==> src/rtl/hazard_scoreboard_if.sv <==
// Issue/status bundle between the ID stage and the hazard scoreboard.
// master = ID control side, slave = scoreboard.
interface hazard_scoreboard_if #(
    parameter int NUM_REGS = 32,
    parameter int REG_AW   = 5,
    parameter int CNT_W    = 4,
    parameter int STAT_W   = 16
);
    logic                valid;
    logic [REG_AW-1:0]   rs;
    logic [REG_AW-1:0]   rt;
    logic                useRs;
    logic                useRt;
    logic                wr;
    logic [REG_AW-1:0]   rd;
    logic [CNT_W-1:0]    lat;
    logic                isLong;
    logic                branchD;
    logic                flush;
    logic                stall;
    logic                fire;
    logic [NUM_REGS-1:0] pending;
    logic                longBusy;
    logic [STAT_W-1:0]   stallCycles;

    modport master (
        output valid, rs, rt, useRs, useRt, wr, rd,
        output lat, isLong, branchD, flush,
        input  stall, fire, pending, longBusy, stallCycles
    );

    modport slave (
        input  valid, rs, rt, useRs, useRt, wr, rd,
        input  lat, isLong, branchD, flush,
        output stall, fire, pending, longBusy, stallCycles
    );
endinterface

==> src/rtl/hazard_scoreboard.sv <==
// Per-register result countdown scoreboard for ID-stage issue control.
// Blocks issue on RAW, WAW and long-unit structural hazards.
module hazard_scoreboard #(
    parameter int NUM_REGS  = 32,
    parameter int REG_AW    = 5,
    parameter int CNT_W     = 4,
    parameter int FWD_SLACK = 1,
    parameter int STAT_W    = 16
) (
    input logic               clk,
    input logic               rst_n,
    hazard_scoreboard_if.slave sb
);
    logic [CNT_W-1:0]    cnt [NUM_REGS];
    logic [CNT_W-1:0]    longCnt;
    logic [STAT_W-1:0]   stallCnt;
    logic [CNT_W-1:0]    effLat;
    logic [CNT_W-1:0]    thr;
    logic                rawRs;
    logic                rawRt;
    logic                waw;
    logic                structHaz;
    logic                stall;
    logic                fire;
    logic [NUM_REGS-1:0] pend;

    // Branches compare in ID, so they get no forwarding slack.
    always_comb begin
        effLat    = (sb.lat == '0) ? CNT_W'(1) : sb.lat;
        thr       = sb.branchD ? '0 : CNT_W'(FWD_SLACK);
        rawRs     = sb.useRs && (sb.rs != '0) && (cnt[sb.rs] > thr);
        rawRt     = sb.useRt && (sb.rt != '0) && (cnt[sb.rt] > thr);
        waw       = sb.wr && (sb.rd != '0) && (cnt[sb.rd] > effLat);
        structHaz = sb.isLong && (longCnt != '0);
        stall     = rst_n && sb.valid &&
                    (rawRs || rawRt || waw || structHaz);
        fire      = rst_n && sb.valid && !stall && !sb.flush;
    end

    always_comb begin
        pend = '0;
        for (int r = 1; r < NUM_REGS; r++) begin
            pend[r] = (cnt[r] != '0);
        end
    end

    always_ff @(posedge clk) begin
        if (!rst_n) begin
            for (int r = 0; r < NUM_REGS; r++) begin
                cnt[r] <= '0;
            end
            longCnt  <= '0;
            stallCnt <= '0;
        end else begin
            cnt[0] <= '0;
            // A new producer overrides whatever countdown was running.
            for (int r = 1; r < NUM_REGS; r++) begin
                if (fire && sb.wr && (sb.rd == REG_AW'(r))) begin
                    cnt[r] <= effLat;
                end else if (cnt[r] != '0) begin
                    cnt[r] <= cnt[r] - CNT_W'(1);
                end
            end
            if (fire && sb.isLong) begin
                longCnt <= effLat;
            end else if (longCnt != '0) begin
                longCnt <= longCnt - CNT_W'(1);
            end
            if (stall && (stallCnt != '1)) begin
                stallCnt <= stallCnt + STAT_W'(1);
            end
        end
    end

    assign sb.stall       = stall;
    assign sb.fire        = fire;
    assign sb.pending     = pend;
    assign sb.longBusy    = (longCnt != '0);
    assign sb.stallCycles = stallCnt;
endmodule

==> src/flat_wrapper.sv <==
// flat-port wrapper written by rule: the top's interface ports become plain ports
module hazard_scoreboard_flat 
#(
    parameter int NUM_REGS  = 32,
    parameter int REG_AW    = 5,
    parameter int CNT_W     = 4,
    parameter int FWD_SLACK = 1,
    parameter int STAT_W    = 16
)
  (clk, rst_n, sb_valid, sb_rs, sb_rt, sb_useRs, sb_useRt, sb_wr, sb_rd, sb_lat, sb_isLong, sb_branchD, sb_flush, sb_stall, sb_fire, sb_pending, sb_longBusy, sb_stallCycles);
  hazard_scoreboard_if #(.NUM_REGS(NUM_REGS), .REG_AW(REG_AW), .CNT_W(CNT_W), .STAT_W(STAT_W)) sb_i ();
  input logic clk;
  input logic rst_n;
  input wire logic [$bits(sb_i.valid)-1:0] sb_valid;
  input wire logic [$bits(sb_i.rs)-1:0] sb_rs;
  input wire logic [$bits(sb_i.rt)-1:0] sb_rt;
  input wire logic [$bits(sb_i.useRs)-1:0] sb_useRs;
  input wire logic [$bits(sb_i.useRt)-1:0] sb_useRt;
  input wire logic [$bits(sb_i.wr)-1:0] sb_wr;
  input wire logic [$bits(sb_i.rd)-1:0] sb_rd;
  input wire logic [$bits(sb_i.lat)-1:0] sb_lat;
  input wire logic [$bits(sb_i.isLong)-1:0] sb_isLong;
  input wire logic [$bits(sb_i.branchD)-1:0] sb_branchD;
  input wire logic [$bits(sb_i.flush)-1:0] sb_flush;
  output wire logic [$bits(sb_i.stall)-1:0] sb_stall;
  output wire logic [$bits(sb_i.fire)-1:0] sb_fire;
  output wire logic [$bits(sb_i.pending)-1:0] sb_pending;
  output wire logic [$bits(sb_i.longBusy)-1:0] sb_longBusy;
  output wire logic [$bits(sb_i.stallCycles)-1:0] sb_stallCycles;
  assign sb_i.valid = sb_valid;
  assign sb_i.rs = sb_rs;
  assign sb_i.rt = sb_rt;
  assign sb_i.useRs = sb_useRs;
  assign sb_i.useRt = sb_useRt;
  assign sb_i.wr = sb_wr;
  assign sb_i.rd = sb_rd;
  assign sb_i.lat = sb_lat;
  assign sb_i.isLong = sb_isLong;
  assign sb_i.branchD = sb_branchD;
  assign sb_i.flush = sb_flush;
  assign sb_stall = sb_i.stall;
  assign sb_fire = sb_i.fire;
  assign sb_pending = sb_i.pending;
  assign sb_longBusy = sb_i.longBusy;
  assign sb_stallCycles = sb_i.stallCycles;
  hazard_scoreboard #(.NUM_REGS(NUM_REGS), .REG_AW(REG_AW), .CNT_W(CNT_W), .FWD_SLACK(FWD_SLACK), .STAT_W(STAT_W)) u_core (.clk(clk), .rst_n(rst_n), .sb(sb_i));
endmodule
==> config.mk <==
export PLATFORM = ihp-sg13g2
export DESIGN_NAME = hazard_scoreboard_flat
export DESIGN_NICKNAME = d
export VERILOG_FILES = /design/src/rtl/hazard_scoreboard_if.sv /design/src/rtl/hazard_scoreboard.sv /design/src/flat_wrapper.sv
export SDC_FILE = /design/constraint.sdc
export NUM_CORES = 1
export LEC_CHECK = 0
export BUFFER_PORTS_ARGS = -buffer_cell sg13g2_buf_2
export CORE_MARGIN = 30
export CORE_UTILIZATION = 62
export DETAILED_ROUTE_END_ITERATION = 8
export HOLD_SLACK_MARGIN = 0.03
export PLACE_DENSITY = 0.83
export SKIP_LAST_GASP = 1
export SLEW_MARGIN = 20
export SYNTH_ARGS = -nofsm -noshare
export SYNTH_HDL_FRONTEND = slang
export SYNTH_SLANG_ARGS = --single-unit
export TNS_END_PERCENT = 1
==> constraint.sdc <==
create_clock -name clk -period 2.63 [get_ports clk]
set_clock_uncertainty 0.2 [all_clocks]
set_input_delay 0.263 -clock clk [delete_from_list [all_inputs] [get_ports clk]]
set_output_delay 0.263 -clock clk [all_outputs]
set_load 0.02 [all_outputs]
Yosys cells after proc, flatten, opt, wreduce, memory -nomap -nowiden
Memory sizes are Yosys's and may differ from the RTL's.
Cells that the tools add are included.

storage, ports and cells
  bits in registers = 20
  memory bits (writable) = 128
  input port bits = 28
  output and inout bits = 51
  word-level logic and storage cells = 507
  memories kept = 1

memories
  name        words  bits a word  read ports  clocked after memory_dff  wr ports  line                     source
  u_core.cnt  32     4            34          0                         32        hazard_scoreboard.sv:14  logic [CNT_W-1:0] cnt [NUM_REGS];

operators by class
  add/sub/neg operators = 33
  $lt $le $gt $ge = 3
  eq/ne operators = 32
  multiplexer cells = 286
  bitwise logic cells = 63
  reductions and logical operators = 87

operators with widths
  kind                                                                   count
  4-bit two-way mux                                                      66
  1-bit two-way mux                                                      220
  4-bit nonzero test                                                     32
  4-bit by 1-bit subtractor with 4-bit output, second input constant     32
  5-bit equality test, second input constant                             16
  1-bit OR                                                               63
  1-bit logical AND                                                      45
  5-bit by 4-bit equality test with 1-bit output, second input constant  8
  5-bit by 3-bit equality test with 1-bit output, second input constant  4
  16-bit by 1-bit adder with 16-bit output, second input constant        1
  16-bit inequality test, second input constant                          1
  5-bit nonzero test                                                     3
  4-bit > comparator                                                     3
  5-bit by 2-bit equality test with 1-bit output, second input constant  2
  5-bit by 1-bit equality test with 1-bit output, second input constant  1
  4-bit zero test                                                        1
  1-bit logical OR                                                       3
  1-bit zero test                                                        2
  2-bit nonzero test                                                     1

Depth between registers and ports, before layout
Gate-level depths: netlist of run 1.

  word-level depth = 17
  depth in mapped cells = 15
  gate-level depth less buffers = 9

Least setup slack after synthesis of run 1
OpenSTA, ideal clock, no wires.

  path type = in2out
  start point = input port sb_rt[1]
  end point = output port sb_fire
  data arrival time = 1.739 ns
  data required time = 2.167 ns
  path slack = 0.428 ns
  stages on the path = 12
  path buffers = 4
  cell sequence = buf_2 > mux4_1 > mux2_1 > and2_1 > nor4_1 > nor3_1 > a21o_1 > a221oi_1 > buf_8 > buf_16 > buf_4 > and2_1

between the ends
  cells in the longest elaborated chain, start to end = 10
  elaborated cells on any way between the ends = 12
  those cells by class = order compare: 1; reduce/logical: 10; memory: 1

RTL lines
  element                                                  line                     source
  from (decl)                                              flat_wrapper.sv:16       input wire logic [$bits(sb_i.rt)-1:0] sb_rt;
  memory 32 x 4 bit or 5-bit nonzero test (tied branches)  --
  4-bit > comparator or 1-bit logical AND (tied branches)  hazard_scoreboard.sv:32  rawRt = sb.useRt && (sb.rt != '0) && (cnt[sb.rt] > thr);
  1-bit logical AND (*)                                    hazard_scoreboard.sv:32
  1-bit logical OR (*) (3 in series)                       hazard_scoreboard.sv:36  (rawRs || rawRt || waw || structHaz);
  1-bit logical AND (*)                                    hazard_scoreboard.sv:35  stall = rst_n && sb.valid &&
  1-bit zero test (*)                                      hazard_scoreboard.sv:37  fire = rst_n && sb.valid && !stall && !sb.flush;
  1-bit logical AND (*) (2 in series)                      hazard_scoreboard.sv:37
  to (decl)                                                flat_wrapper.sv:26       output wire logic [$bits(sb_i.fire)-1:0] sb_fire;

Every way passes the cells marked *; elsewhere a longest branch is shown, timed or not.

==> results by group, run 1 <==
Run status
  – Status: finished, violations left
  – Failing checks: fanout limit

Place
  – Routability cong.: between 0.5 and 0.6
  – Detailed placement HPWL: approximately 35000 um
  – Placed Instances: between 1000 and 1500
  – Place WS: between 0.01 and 0.015 ns
  – Input/output buffers: a little under 80

Timing
  – Final setup margin: 0.0995 ns
  – RSZ-0062 raised after global routing: true
  – Hold_ws: approximately 0.084 ns
  – Worst slew pin tran: about 0.54 ns
  – Final setup fails: 0
  – Max-slew violations: 0
  – Min Tclk post-route: approximately 2.5 ns
  – Rel. slew slack: roughly four fifths
  – Max frequency: around 0.4 GHz
  – Max-fanout violation count: 1
  – Fin. Hold Viols: 0
  – Period utilization: between 90% and 100%

Global routing
  – Vias in the first global route: slightly above 10000
  – Largest net degree at the start of global routing: 17
  – Global-route wire length before repair: between 70000 and 80000 um
  – Initial antenna violation count: 0
  – Grt total ovfl: 0
  – GRT Total Usage: approximately a tenth

Worst hold path
  – HP Class: in -> reg
  – WHS Endpoint: u_core.longCnt[3]
  – Hold-critical path depth: 4
  – Worst hold start: sb_flush

Worst setup path
  – Most common cell on crit path: buf_2
  – Slowest CP cell: dfrbpq_1
  – R2r setup slk: a little under 0.1 ns
  – Worst-path fanout max: 7
  – Sequence of cells on the critical path: mux4_1 -> nor2_1 -> or4_1 -> nand4_1 -> a22oi_1 -> o21ai_1 -> a221oi_1 -> buf_2 -> buf_8 -> and2_1 -> buf_2
  – Setup CP Type: reg -> out
  – Critical Path Source Type: flop
  – RR Endpoint: u_core.cnt[14][2]
  – Worst r2r src: u_core.cnt[11][0]
  – Required time of the critical path: approximately 2.2 ns
  – Critical Path End Type: primary output
  – Worst Path Arrival: around 2.1 ns
  – CP max stage delay: approximately 0.25 ns
  – Reg2Reg Depth: 14

Synth
  – YS warnings: 1
  – Main synth FF type: dfrbpq_1
  – Syn Area/Cell: ~16 um2
  – Post-synthesis cell count: 1296
  – Register area share after synthesis: 34.5%
  – FF+latch count, synth: 144
  – Post-Syn Area: approximately 0.020 mm2
  – Cell variety after synth: 37

Cells and area
  – Layout Nets: between 1500 and 2000
  – Most frequent cells in the layout: mux2_1, tiehi, dfrbpq_1, buf_1, nor3_1
  – Most common cell after layout, fill and taps aside: mux2_1
  – Ratio of cells with drive above 1 in the final layout: a little under an eighth
  – Fin cells: around 1500
  – Area grow syn2layout: 13.3%
  – Register Area: just over 0.007 mm2
  – Diode count: 0
  – Footprint of the multi-input gates: 0.0110 mm2
  – Fillers: around 1500

Job
  – Number of max-cap violations: 0

Clock tree
  – H-Tree Depth: 5
  – Clock latency on the worst-skew pair: between 0.3 and 0.4 ns
  – Sink Count: about 140
  – Clock transition at the registers of the reported paths: ~0.02 ns
  – Clock root buffer: buf_8
  – CTS tree: done
  – Clock Path Buffers: 3
  – TritonCTS buffer count: between 40 and 50

Power
  – Lkg Pwr: 714 nW
  – Maximum vdd drop: ~11000 uV
  – Comb pwr share: approximately 9.2%
  – Clock power frac: a little over two fifths
  – Switching Fraction: 18.6%
  – P_int: between 5 and 6 mW
  – Sw power: 1.16 mW
  – Sequential share of power: 48.6%
  – Power per standard cell area: between 200 and 300 mW/mm2

Die
  – N_taps: 0
  – Die height: 242 um
  – Die area: around 0.058 mm2
  – Initial core utilization: a little under two thirds
  – Core area: between 0.03 and 0.04 mm2
  – Number of I/O pins: between 70 and 80
  – Die W: between 200 and 250 um
  – # rows: 47

Drt
  – Final WL: around 47000 um
  – DRC: 0
  – Detail Route Antenna Nets: 0
  – Via count: 10400
  – Number of vias per cell: approximately 6.7
  – Initial DRC count: approximately 850
  – DR pass1 iterations: 5
  – WL/cell: a little over 30 um
-- how the worst max path moves through the flow --
stage | startpoint | end | slack, ns
4_1_cts | u_core.cnt[29][0] | sb_fire | 0.02
5_1_grt | u_core.cnt[11][0] | sb_fire | -0.04
3_5_place_dp | sb_rt[1] | u_core.cnt[14][2] | 0.01
3_3_place_gp | sb_rd[0] | u_core.cnt[7][0] | 0.06
6_report | u_core.cnt[11][0] | sb_fire | 0.1
2_1_floorplan | sb_rt[1] | sb_fire | 0.43
-- routing by layer --
layer   global-route usage (%)  wire [um]  vias to the layer above
Metal3                    16.9      21100                      541
Metal4                   0.447       3320                       14
Metal1                       -          -                     5008
Metal5                       0        103                        -
Metal2                    25.5      22600                     4803
-- power groups by stage --
| stage | clock, mW | combinational [mW] | sequential, mW |
|---|---|---|---|
| 6_report | 2.63 | 0.574 | 3.03 |
| 5_1_grt | 2.75 | 0.610 | 3.03 |
| 4_1_cts | 2.64 | 0.551 | 3.02 |
| 3_5_place_dp | 0 | 0.541 | 3.05 |
| 3_3_place_gp | 0 | 0.534 | 3.05 |
| 2_1_floorplan | 0 | 0.449 | 3.04 |
-- metrics by stage --
stage | TNS [ns] | power [mW] | cell area, um2 | utilization, %
2_1_floorplan | 0 | 3.49 | 21500 | -
3_3_place_gp | 0 | 3.58 | 21400 | 66.5
3_5_place_dp | 0 | 3.59 | 21400 | 66.5
4_1_cts | 0 | 6.22 | 23100 | 71.8
5_1_grt | -0.0753 | 6.39 | 23200 | 72.0
6_report | 0 | 6.23 | 23200 | 72.0
-- timing repair --
| action | 4_1_cts | 5_1_grt |
|---|---|---|
| gates resized for setup | 1 | 19 |
| pin swaps | 0 | 3 |
| setup endpoints to repair | 2 | 2 |
| hold endpoints to repair | 16 | 0 |
| hold buffers | 6 | 0 |
| setup buffers | 0 | 3 |
-- Yosys cell counts (2+ instances only) --
cell type    n  area share, %
nor2b_1     15           0.67
a221oi_1    14           0.99
a22oi_1     13           0.69
nand2b_1    24            1.1
buf_4       31            2.2
nand3_1     49            2.2
nand3b_1    19            1.2
nor2_2       2           0.11
nor2_1      98            3.5
o21ai_1     66            2.9
a21o_1       4           0.25
or2_1       18           0.80
and3_1       2           0.12
nor3_1     103            4.6
mux2_1     153             14
a21oi_1     80            3.6
buf_1      124            4.4
dfrbpq_1   144             35
and2_1      44            2.0
mux4_1      47            8.8
or3_1        9           0.56
and4_1       7           0.50
nor3_2       6           0.48
buf_8        6           0.69
buf_16       7            1.6
or4_1        5           0.36
nand2_1     66            2.3
buf_2       24            1.1
nand4_1     38            2.0
inv_1       65            1.7
nor4_1       7           0.37
-- state kept, by name, indices dropped and copies added (netlist names) --
signal and cells:
u_core.cnt 124, u_core.sb.stallCycles 16, u_core.longCnt 4
-- critical path: cells and delay by family, from the launching register on --
family                 cells  cell delay, ns
AOI/OAI and AO/OA          3            0.43
and+or+nand+nor            4            0.43
buffers and inverters      3            0.34
DFF                        1            0.25
muxes                      1            0.24
-- logic make-up (layout without fill, tap and decap cells) --
group	Yosys count	after routing	share of synthesized area [%]
other	2	145	0.0710
XOR/XNOR	2	2	0.142
flip-flops	144	144	34.5
AO/OA/AOI/OAI	177	177	8.41
AND/OR/NAND/NOR	513	513	22.8
multiplexers	200	200	22.3
buffers and inverters	258	360	11.7
-- final cells by class --
cell class                 count  share of cell area [%]
timing repair buffer         229                    8.89
clock inverter                16                   0.376
multi-input combinational    892                    47.5
tie                          145                    4.55
sequential                   144                    30.6
inverter                      66                    1.56
clock buffer                  49                    6.50
Note: power is estimated with default switching activity, not from simulation.
==> run 2: changes to the inputs <==
--- a/config.mk
+++ b/config.mk
@@ -7,10 +7,9 @@
 export LEC_CHECK = 0
 export BUFFER_PORTS_ARGS = -buffer_cell sg13g2_buf_2
 export CORE_MARGIN = 30
-export CORE_UTILIZATION = 62
+export CORE_UTILIZATION = 40
 export DETAILED_ROUTE_END_ITERATION = 8
 export HOLD_SLACK_MARGIN = 0.03
-export PLACE_DENSITY = 0.83
 export SKIP_LAST_GASP = 1
 export SLEW_MARGIN = 20
 export SYNTH_ARGS = -nofsm -noshare
==> run 2 against run 1 <==
The run ends with fanout limit, setup timing unresolved. Via count fell by 2.0%. Register-to-register slack improved by 0.08 ns. Wire length rose by 5.0%. Global-route usage fell by 2.7 points. Utilization fell by 26 points. Clock power rose by 2%. Cell count rose by 1.9%.
==> results by group, run 2 (same netlist as run 1, synthesis figures left out) <==
Cells and area
  – Area grow syn2layout: 14.2%
  – Fin area: 0.0233 mm2 (+0.84%)
  – Number of flip-flops under the largest register name: 124 (unchanged)
  – Footprint of the multi-input gates: 0.0110 mm2 (+0.43%)
  – Most frequent cells in the layout: mux2_1, buf_1, tiehi, dfrbpq_1
  – Register Area: 0.00710 mm2 (+0.15%)
  – Fin cells: 1571 (+1.9%)
  – Diode count: 0 (unchanged)
  – Most flop-heavy register: u_core.cnt
  – Layout Nets: 1585 (+1.9%)
  – Fillers: 3077 (+110%)
  – Ratio of cells with drive above 1 in the final layout: 12.7% (+0.86 points)
  – Most common cell after layout, fill and taps aside: mux2_1
  – Final Core Density: 46.4% (-26 points)

Place
  – Placed Area: 0.0213 mm2 (-0.39%)
  – Detailed placement HPWL: 37800 um (+6.7%)
  – Input/output buffers: 77 (unchanged)
  – Placed Instances: 1465 (-0.14%)
  – Routability cong.: 0.524 (-6.0%)

Worst setup path
  – Critical path buffers and inverters: 5 (+2)
  – Critical Path End Type: primary output
  – Setup CP Type: in -> out
  – Largest delay share family, worst path: buffers and inverters
  – Sequence of cells on the critical path: buf_2 -> buf_2 -> mux4_1 -> mux2_1 -> nand3_1 -> nand4_1 -> a22oi_1 -> o21ai_1 -> a221oi_1 -> buf_2 -> buf_8 -> and2_1 -> buf_8
  – CP max stage delay: 0.28 ns (+0.03 ns)
  – Slowest CP cell: mux4_1
  – R2r setup slk: 0.18 ns (+0.08 ns)
  – Critical Path Source Type: input pin
  – CP startpoint: sb_rd[0]
  – Worst r2r src: u_core.cnt[22][0]
  – Required time of the critical path: 2.17 ns (about the same)
  – Worst Path Arrival: 2.17 ns (+0.10 ns)
  – Worst-path fanout max: 8 (+1)
  – Most common cell on crit path: buf_2

Timing
  – Final setup fails: 1 (+1)
  – RSZ-0062 raised after global routing: true
  – Fin. Hold Viols: 0 (unchanged)
  – Max frequency: 0.380 GHz (-4.0%)
  – Max-slew violations: 0 (unchanged)
  – Max-fanout violation count: 1 (unchanged)
  – Final setup margin: -0.00465 ns (-0.104 ns)
  – Rel. slew slack: 76.4% (-2.2 points)
  – Setup tns final: -0.00465 ns (-0.00465 ns)
  – Period utilization: 100% (+4.0 points)
  – Min Tclk post-route: 2.63 ns (+0.104 ns)
  – Worst slew pin tran: 0.591 ns (+0.0558 ns)

Die
  – # rows: 59 (+26%)
  – Die W: 286 um (+18%)
  – Number of I/O pins: 79 (unchanged)
  – Die height: 286 um (+18%)
  – Die area: 0.0818 mm2 (+40%)
  – Initial core utilization: 40.6% (-23 points)
  – Core area: 0.0503 mm2 (+56%)
  – N_taps: 0 (unchanged)

Drt
  – Detail Route Antenna Nets: 0 (unchanged)
  – Number of vias per cell: 6.47 (-3.8%)
  – Initial DRC count: 722 (-15%)
  – WL/cell: 31.5 um (+3.0%)
  – DRC: 0 (unchanged)
  – Final WL: 49500 um (+5.0%)
  – Via count: 10200 (-2.0%)
  – DR pass1 iterations: 5 (unchanged)

Clock tree
  – Sink Count: 144 (unchanged)
  – H-Tree Depth: 5 (unchanged)
  – Clock Path Buffers: 3 (unchanged)
  – Clock transition at the registers of the reported paths: 0.03 ns (about the same)
  – Clock latency on the worst-skew pair: 0.38 ns (about the same)
  – CTS tree: done
  – TritonCTS buffer count: 49 (unchanged)
  – Clock root buffer: buf_8

Power
  – Tot Pwr: 6.26 mW (+0.47%)
  – Maximum vdd drop: 8270 uV (-21%)
  – Power per standard cell area: 268 mW/mm2 (-0.37%)
  – Lkg Pwr: 1790 nW (+150%)

Global routing
  – GRT Total Usage: 7.80% (-2.7 points)
  – Largest net degree at the start of global routing: 17 (unchanged)
  – Global-route wire length before repair: 73400 um (+3.0%)
  – Vias in the first global route: 10000 (-0.55%)
  – Grt total ovfl: 0 (unchanged)
  – Initial antenna violation count: 0 (unchanged)

Job
  – Number of max-cap violations: 0 (unchanged)

Run status
  – Status: finished, violations left
  – Failing checks: fanout limit, setup timing

Worst hold path
  – HP Class: reg -> reg
  – Worst hold start: u_core.longCnt[0]
==> run 2: cell count changes in the layout (fill, tap and decap cells not counted), moves of 2 or more <==
cell           previous run  this run
buf_1                   120       149
dfrbpq_2                 17        23
dlygate4sd3_1             6         3
buf_8                    43        38
buf_4                     2         4
buf_2                    91        98
dfrbpq_1                127       121
nor3_2                    9        13
nor3_1                  100        96
==> run 2: per-stage QoR <==
stage / hold WS [ns] / worst slack, ns
finish: 0.117 / -0.00465
floorplan: 0.0744 / 0.428
CTS: 0.105 / 0.0123
global route: 0.0912 / -0.0771
global placement: 0.0939 / 0.0106
detailed placement: 0.0972 / -0.0701
==> run 2: final cells by class <==
cell class	count	area share, %
Inverter	66	1.55
Multi-Input combinational cell	892	47.3
Clock inverter	16	0.373
Clock buffer	49	6.44
Sequential cell	144	30.4
Timing Repair Buffer	259	9.40
Tie cell	145	4.51
==> run 2: worst register-to-register path: cells and delay by family (launching register included) <==
family                 cells  stage delay (ns)
buffers and inverters      4             0.56
flip-flops                 1             0.25
AO/OA/AOI/OAI              3             0.43
multiplexers               3             0.49
AND/OR/NAND/NOR            3             0.40
==> run 2: final timing paths <==
path                       end  depth (start not counted)
max                    sb_fire                         13
min          u_core.longCnt[0]                          1
max reg2reg  u_core.cnt[30][1]                         13
min reg2reg  u_core.longCnt[0]                          1
==> run 2: what timing repair did <==
action | CTS | global route
resized for setup | 2 | 32
endpoints found under the hold margin | 8 | 0
hold buffers | 3 | 0
pin swaps | 0 | 12
setup buffers | 0 | 38
setup endpoints to repair | 1 | 2
==> run 2: metal layers <==
metal	routed length, um	up-vias	track usage [%]
Metal1	-	5075	-
Metal2	24300	4742	18.7
Metal3	23000	341	13.0
Metal4	2150	4	0.0420
Metal5	37	-	0
==> run 2: report_power, final <==
part           switching (mW)  internal [mW]  total (mW)
logic                   0.331          0.238       0.569
registers              0.0219           3.00        3.02
clock network           0.844           1.82        2.67
==> run 3: changes to the inputs <==
--- a/config.mk
+++ b/config.mk
@@ -10,6 +10,7 @@
 export CORE_UTILIZATION = 40
 export DETAILED_ROUTE_END_ITERATION = 8
 export HOLD_SLACK_MARGIN = 0.03
+export MAX_ROUTING_LAYER = Metal4
 export SKIP_LAST_GASP = 1
 export SLEW_MARGIN = 20
 export SYNTH_ARGS = -nofsm -noshare
==> constraint.sdc (replaced) <==
create_clock -name clk -period 2.63 [get_ports clk]
set_clock_uncertainty 0.2 [all_clocks]
set_input_delay 0.526 -clock clk [delete_from_list [all_inputs] [get_ports clk]]
set_output_delay 0.526 -clock clk [all_outputs]
set_load 0.02 [all_outputs]
==> run 3 against run 2 <==
The flow still finishes with violations (fanout limit, setup timing). Sequential power about the same. Clock power about the same. Power up 0.57%. Cell count up 1.1%. Die area unchanged. Via count up 0.85%. Wire length down 0.81%. Sequential share of layout area down 1.0 points. Design area up 2.9%. Count of clock-buffer cells in the layout unchanged. Non-clock buffer count up 17. Highest routed layer is now Metal4.
==> results by group, run 3 (same netlist as run 1, synthesis figures left out) <==
Cells and area
  – Most flop-heavy register: u_core.cnt
  – Ratio of cells with drive above 1 in the final layout: 13.4% (+0.75 points)
  – Fin cells: 1588 (+1.1%)
  – Number of flip-flops under the largest register name: 124 (unchanged)
  – Fillers: 2956 (-3.9%)
  – Diode count: 0 (unchanged)
  – Most frequent cells in the layout: mux2_1, dfrbpq_1, tiehi, buf_1, nor3_1
  – Most common cell after layout, fill and taps aside: mux2_1
  – Layout Nets: 1602 (+1.1%)
  – Fin area: 0.0240 mm2 (+2.9%)
  – Area grow syn2layout: 17.5%

Clock tree
  – Clock latency on the worst-skew pair: 0.38 ns (about the same)
  – TritonCTS buffer count: 49 (unchanged)
  – Clock root buffer: buf_8
  – Clock transition at the registers of the reported paths: 0.02 ns (about the same)
  – H-Tree Depth: 5 (unchanged)
  – Clock Path Buffers: 3 (unchanged)
  – Sink Count: 144 (unchanged)
  – CTS tree: done

Global routing
  – GRT Total Usage: 10.8% (+3.0 points)
  – Global-route wire length before repair: 74100 um (+0.99%)
  – Initial antenna violation count: 0 (unchanged)
  – Largest net degree at the start of global routing: 17 (unchanged)
  – Grt total ovfl: 0 (unchanged)
  – Vias in the first global route: 10200 (+1.4%)

Drt
  – Final WL: 49100 um (-0.81%)
  – WL/cell: 30.9 um (-1.9%)
  – Initial DRC count: 633 (-12%)
  – Via count: 10200 (+0.85%)
  – Detail Route Antenna Nets: 0 (unchanged)
  – DRC: 0 (unchanged)
  – Number of vias per cell: 6.45 (-0.23%)
  – DR pass1 iterations: 5 (unchanged)

Die
  – N_taps: 0 (unchanged)
  – Number of I/O pins: 79 (unchanged)
  – # rows: 59 (unchanged)
  – Initial core utilization: 40.6% (unchanged)
  – Die W: 286 um (unchanged)
  – Die area: 0.0818 mm2 (unchanged)
  – Core area: 0.0503 mm2 (unchanged)
  – Die height: 286 um (unchanged)

Run status
  – Status: finished, violations left
  – Failing checks: fanout limit, setup timing

Place
  – Routability cong.: 0.632 (+21%)
  – Input/output buffers: 77 (unchanged)
  – Placed Instances: 1517 (+3.5%)
  – Detailed placement HPWL: 38800 um (+2.7%)
  – Placed Area: 0.0222 mm2 (+4.1%)

Worst setup path
  – Worst-path fanout max: 8 (unchanged)
  – CP max stage delay: 0.24 ns (-0.04 ns)
  – Critical Path Source Type: input pin
  – Most common cell on crit path: buf_8
  – Required time of the critical path: 1.90 ns (-0.27 ns)
  – Setup CP Type: in -> out
  – Critical Path End Type: primary output
  – Slowest CP cell: mux4_1
  – Sequence of cells on the critical path: buf_8 -> buf_16 -> buf_8 -> mux4_1 -> a22oi_1 -> a22oi_1 -> a22oi_1 -> o21ai_1 -> a221oi_1 -> buf_8 -> and2_2 -> buf_8
  – Worst Path Arrival: 2.05 ns (-0.12 ns)

Timing
  – Max frequency: 0.360 GHz (-5.1%)
  – Setup tns final: -0.257 ns (-0.252 ns)
  – Rel. slew slack: 79.0% (+2.6 points)
  – Max-fanout violation count: 1 (unchanged)
  – Final setup margin: -0.146 ns (-0.142 ns)
  – Final setup fails: 2 (+1)
  – RSZ-0062 raised after global routing: true
  – Fin. Hold Viols: 0 (unchanged)
  – Worst slew pin tran: 0.527 ns (-0.0641 ns)
  – Min Tclk post-route: 2.78 ns (+0.142 ns)
  – Period utilization: 106% (+5.4 points)
  – Max-slew violations: 0 (unchanged)

Worst hold path
  – HP Class: reg -> reg

Power
  – Tot Pwr: 6.30 mW (+0.57%)
  – Maximum vdd drop: 3310 uV (-60%)
  – Lkg Pwr: 1780 nW (-0.38%)
  – Power per standard cell area: 262 mW/mm2 (-2.2%)

Job
  – Number of max-cap violations: 0 (unchanged)
run 3: per-stage QoR:
stage / hold WS (ns) / util (%) / setup WS, ns
2_1_floorplan: 0.0743 / - / -0.0329
3_3_place_gp: 0.0948 / 44.1 / -0.276
3_5_place_dp: 0.0983 / 44.1 / -0.278
4_1_cts: 0.117 / 47.7 / -0.112
5_1_grt: 0.134 / 47.7 / -0.267
6_report: 0.113 / 47.7 / -0.146
run 3: worst paths after layout:
check / startpoint / to / slack (ns) / cells after the start
hold reg to reg: u_core.longCnt[3] / u_core.longCnt[3] / 0.11 / 2
setup reg to reg: u_core.cnt[30][2] / u_core.cnt[14][2] / 0.13 / 13
setup / recovery: sb_rd[1] / sb_fire / -0.15 / 12
hold / removal: u_core.longCnt[3] / u_core.longCnt[3] / 0.11 / 2
run 3: where the power goes:
part | switching, mW | total, mW | internal [mW]
Clock | 0.841 | 2.66 | 1.82
Combinational | 0.335 | 0.610 | 0.274
Sequential | 0.0220 | 3.02 | 3.00
Total | 1.20 | 6.30 | 5.10
run 3: area by class of cell:
type | count | area, um2 | share of cell area [%]
Multi-Input combinational cell | 892 | 11000 | 45.9
Inverter | 66 | 361 | 1.50
Clock inverter | 16 | 87.1 | 0.363
Clock buffer | 49 | 1500 | 6.26
Tie cell | 145 | 1050 | 4.38
Timing Repair Buffer | 276 | 2940 | 12.2
Sequential cell | 144 | 7050 | 29.4
run 3: critical path, delay by kind of cell:
| kind | cells | cell delay [ns] |
|---|---|---|
| and+or+nand+nor | 1 | 0.11 |
| muxes | 1 | 0.24 |
| buffers and inverters | 5 | 0.45 |
| AOI/OAI and AO/OA | 5 | 0.72 |
run 3: metal layers:
metal | global-route usage [%] | vias up | routed length [um]
Metal1 | - | 5111 | -
Metal4 | 0.0945 | 0 | 2060
Metal3 | 12.9 | 380 | 22500
Metal2 | 18.8 | 4757 | 24500
Metal5 | - | - | 0
run 3: repair_timing:
| action | 4_1_cts | 5_1_grt |
|---|---|---|
| setup endpoints to repair | 2 | 15 |
| hold buffers | 0 | 0 |
| gates resized for setup | 18 | 0 |
| pin swaps | 11 | 0 |
| setup buffers | 6 | 0 |
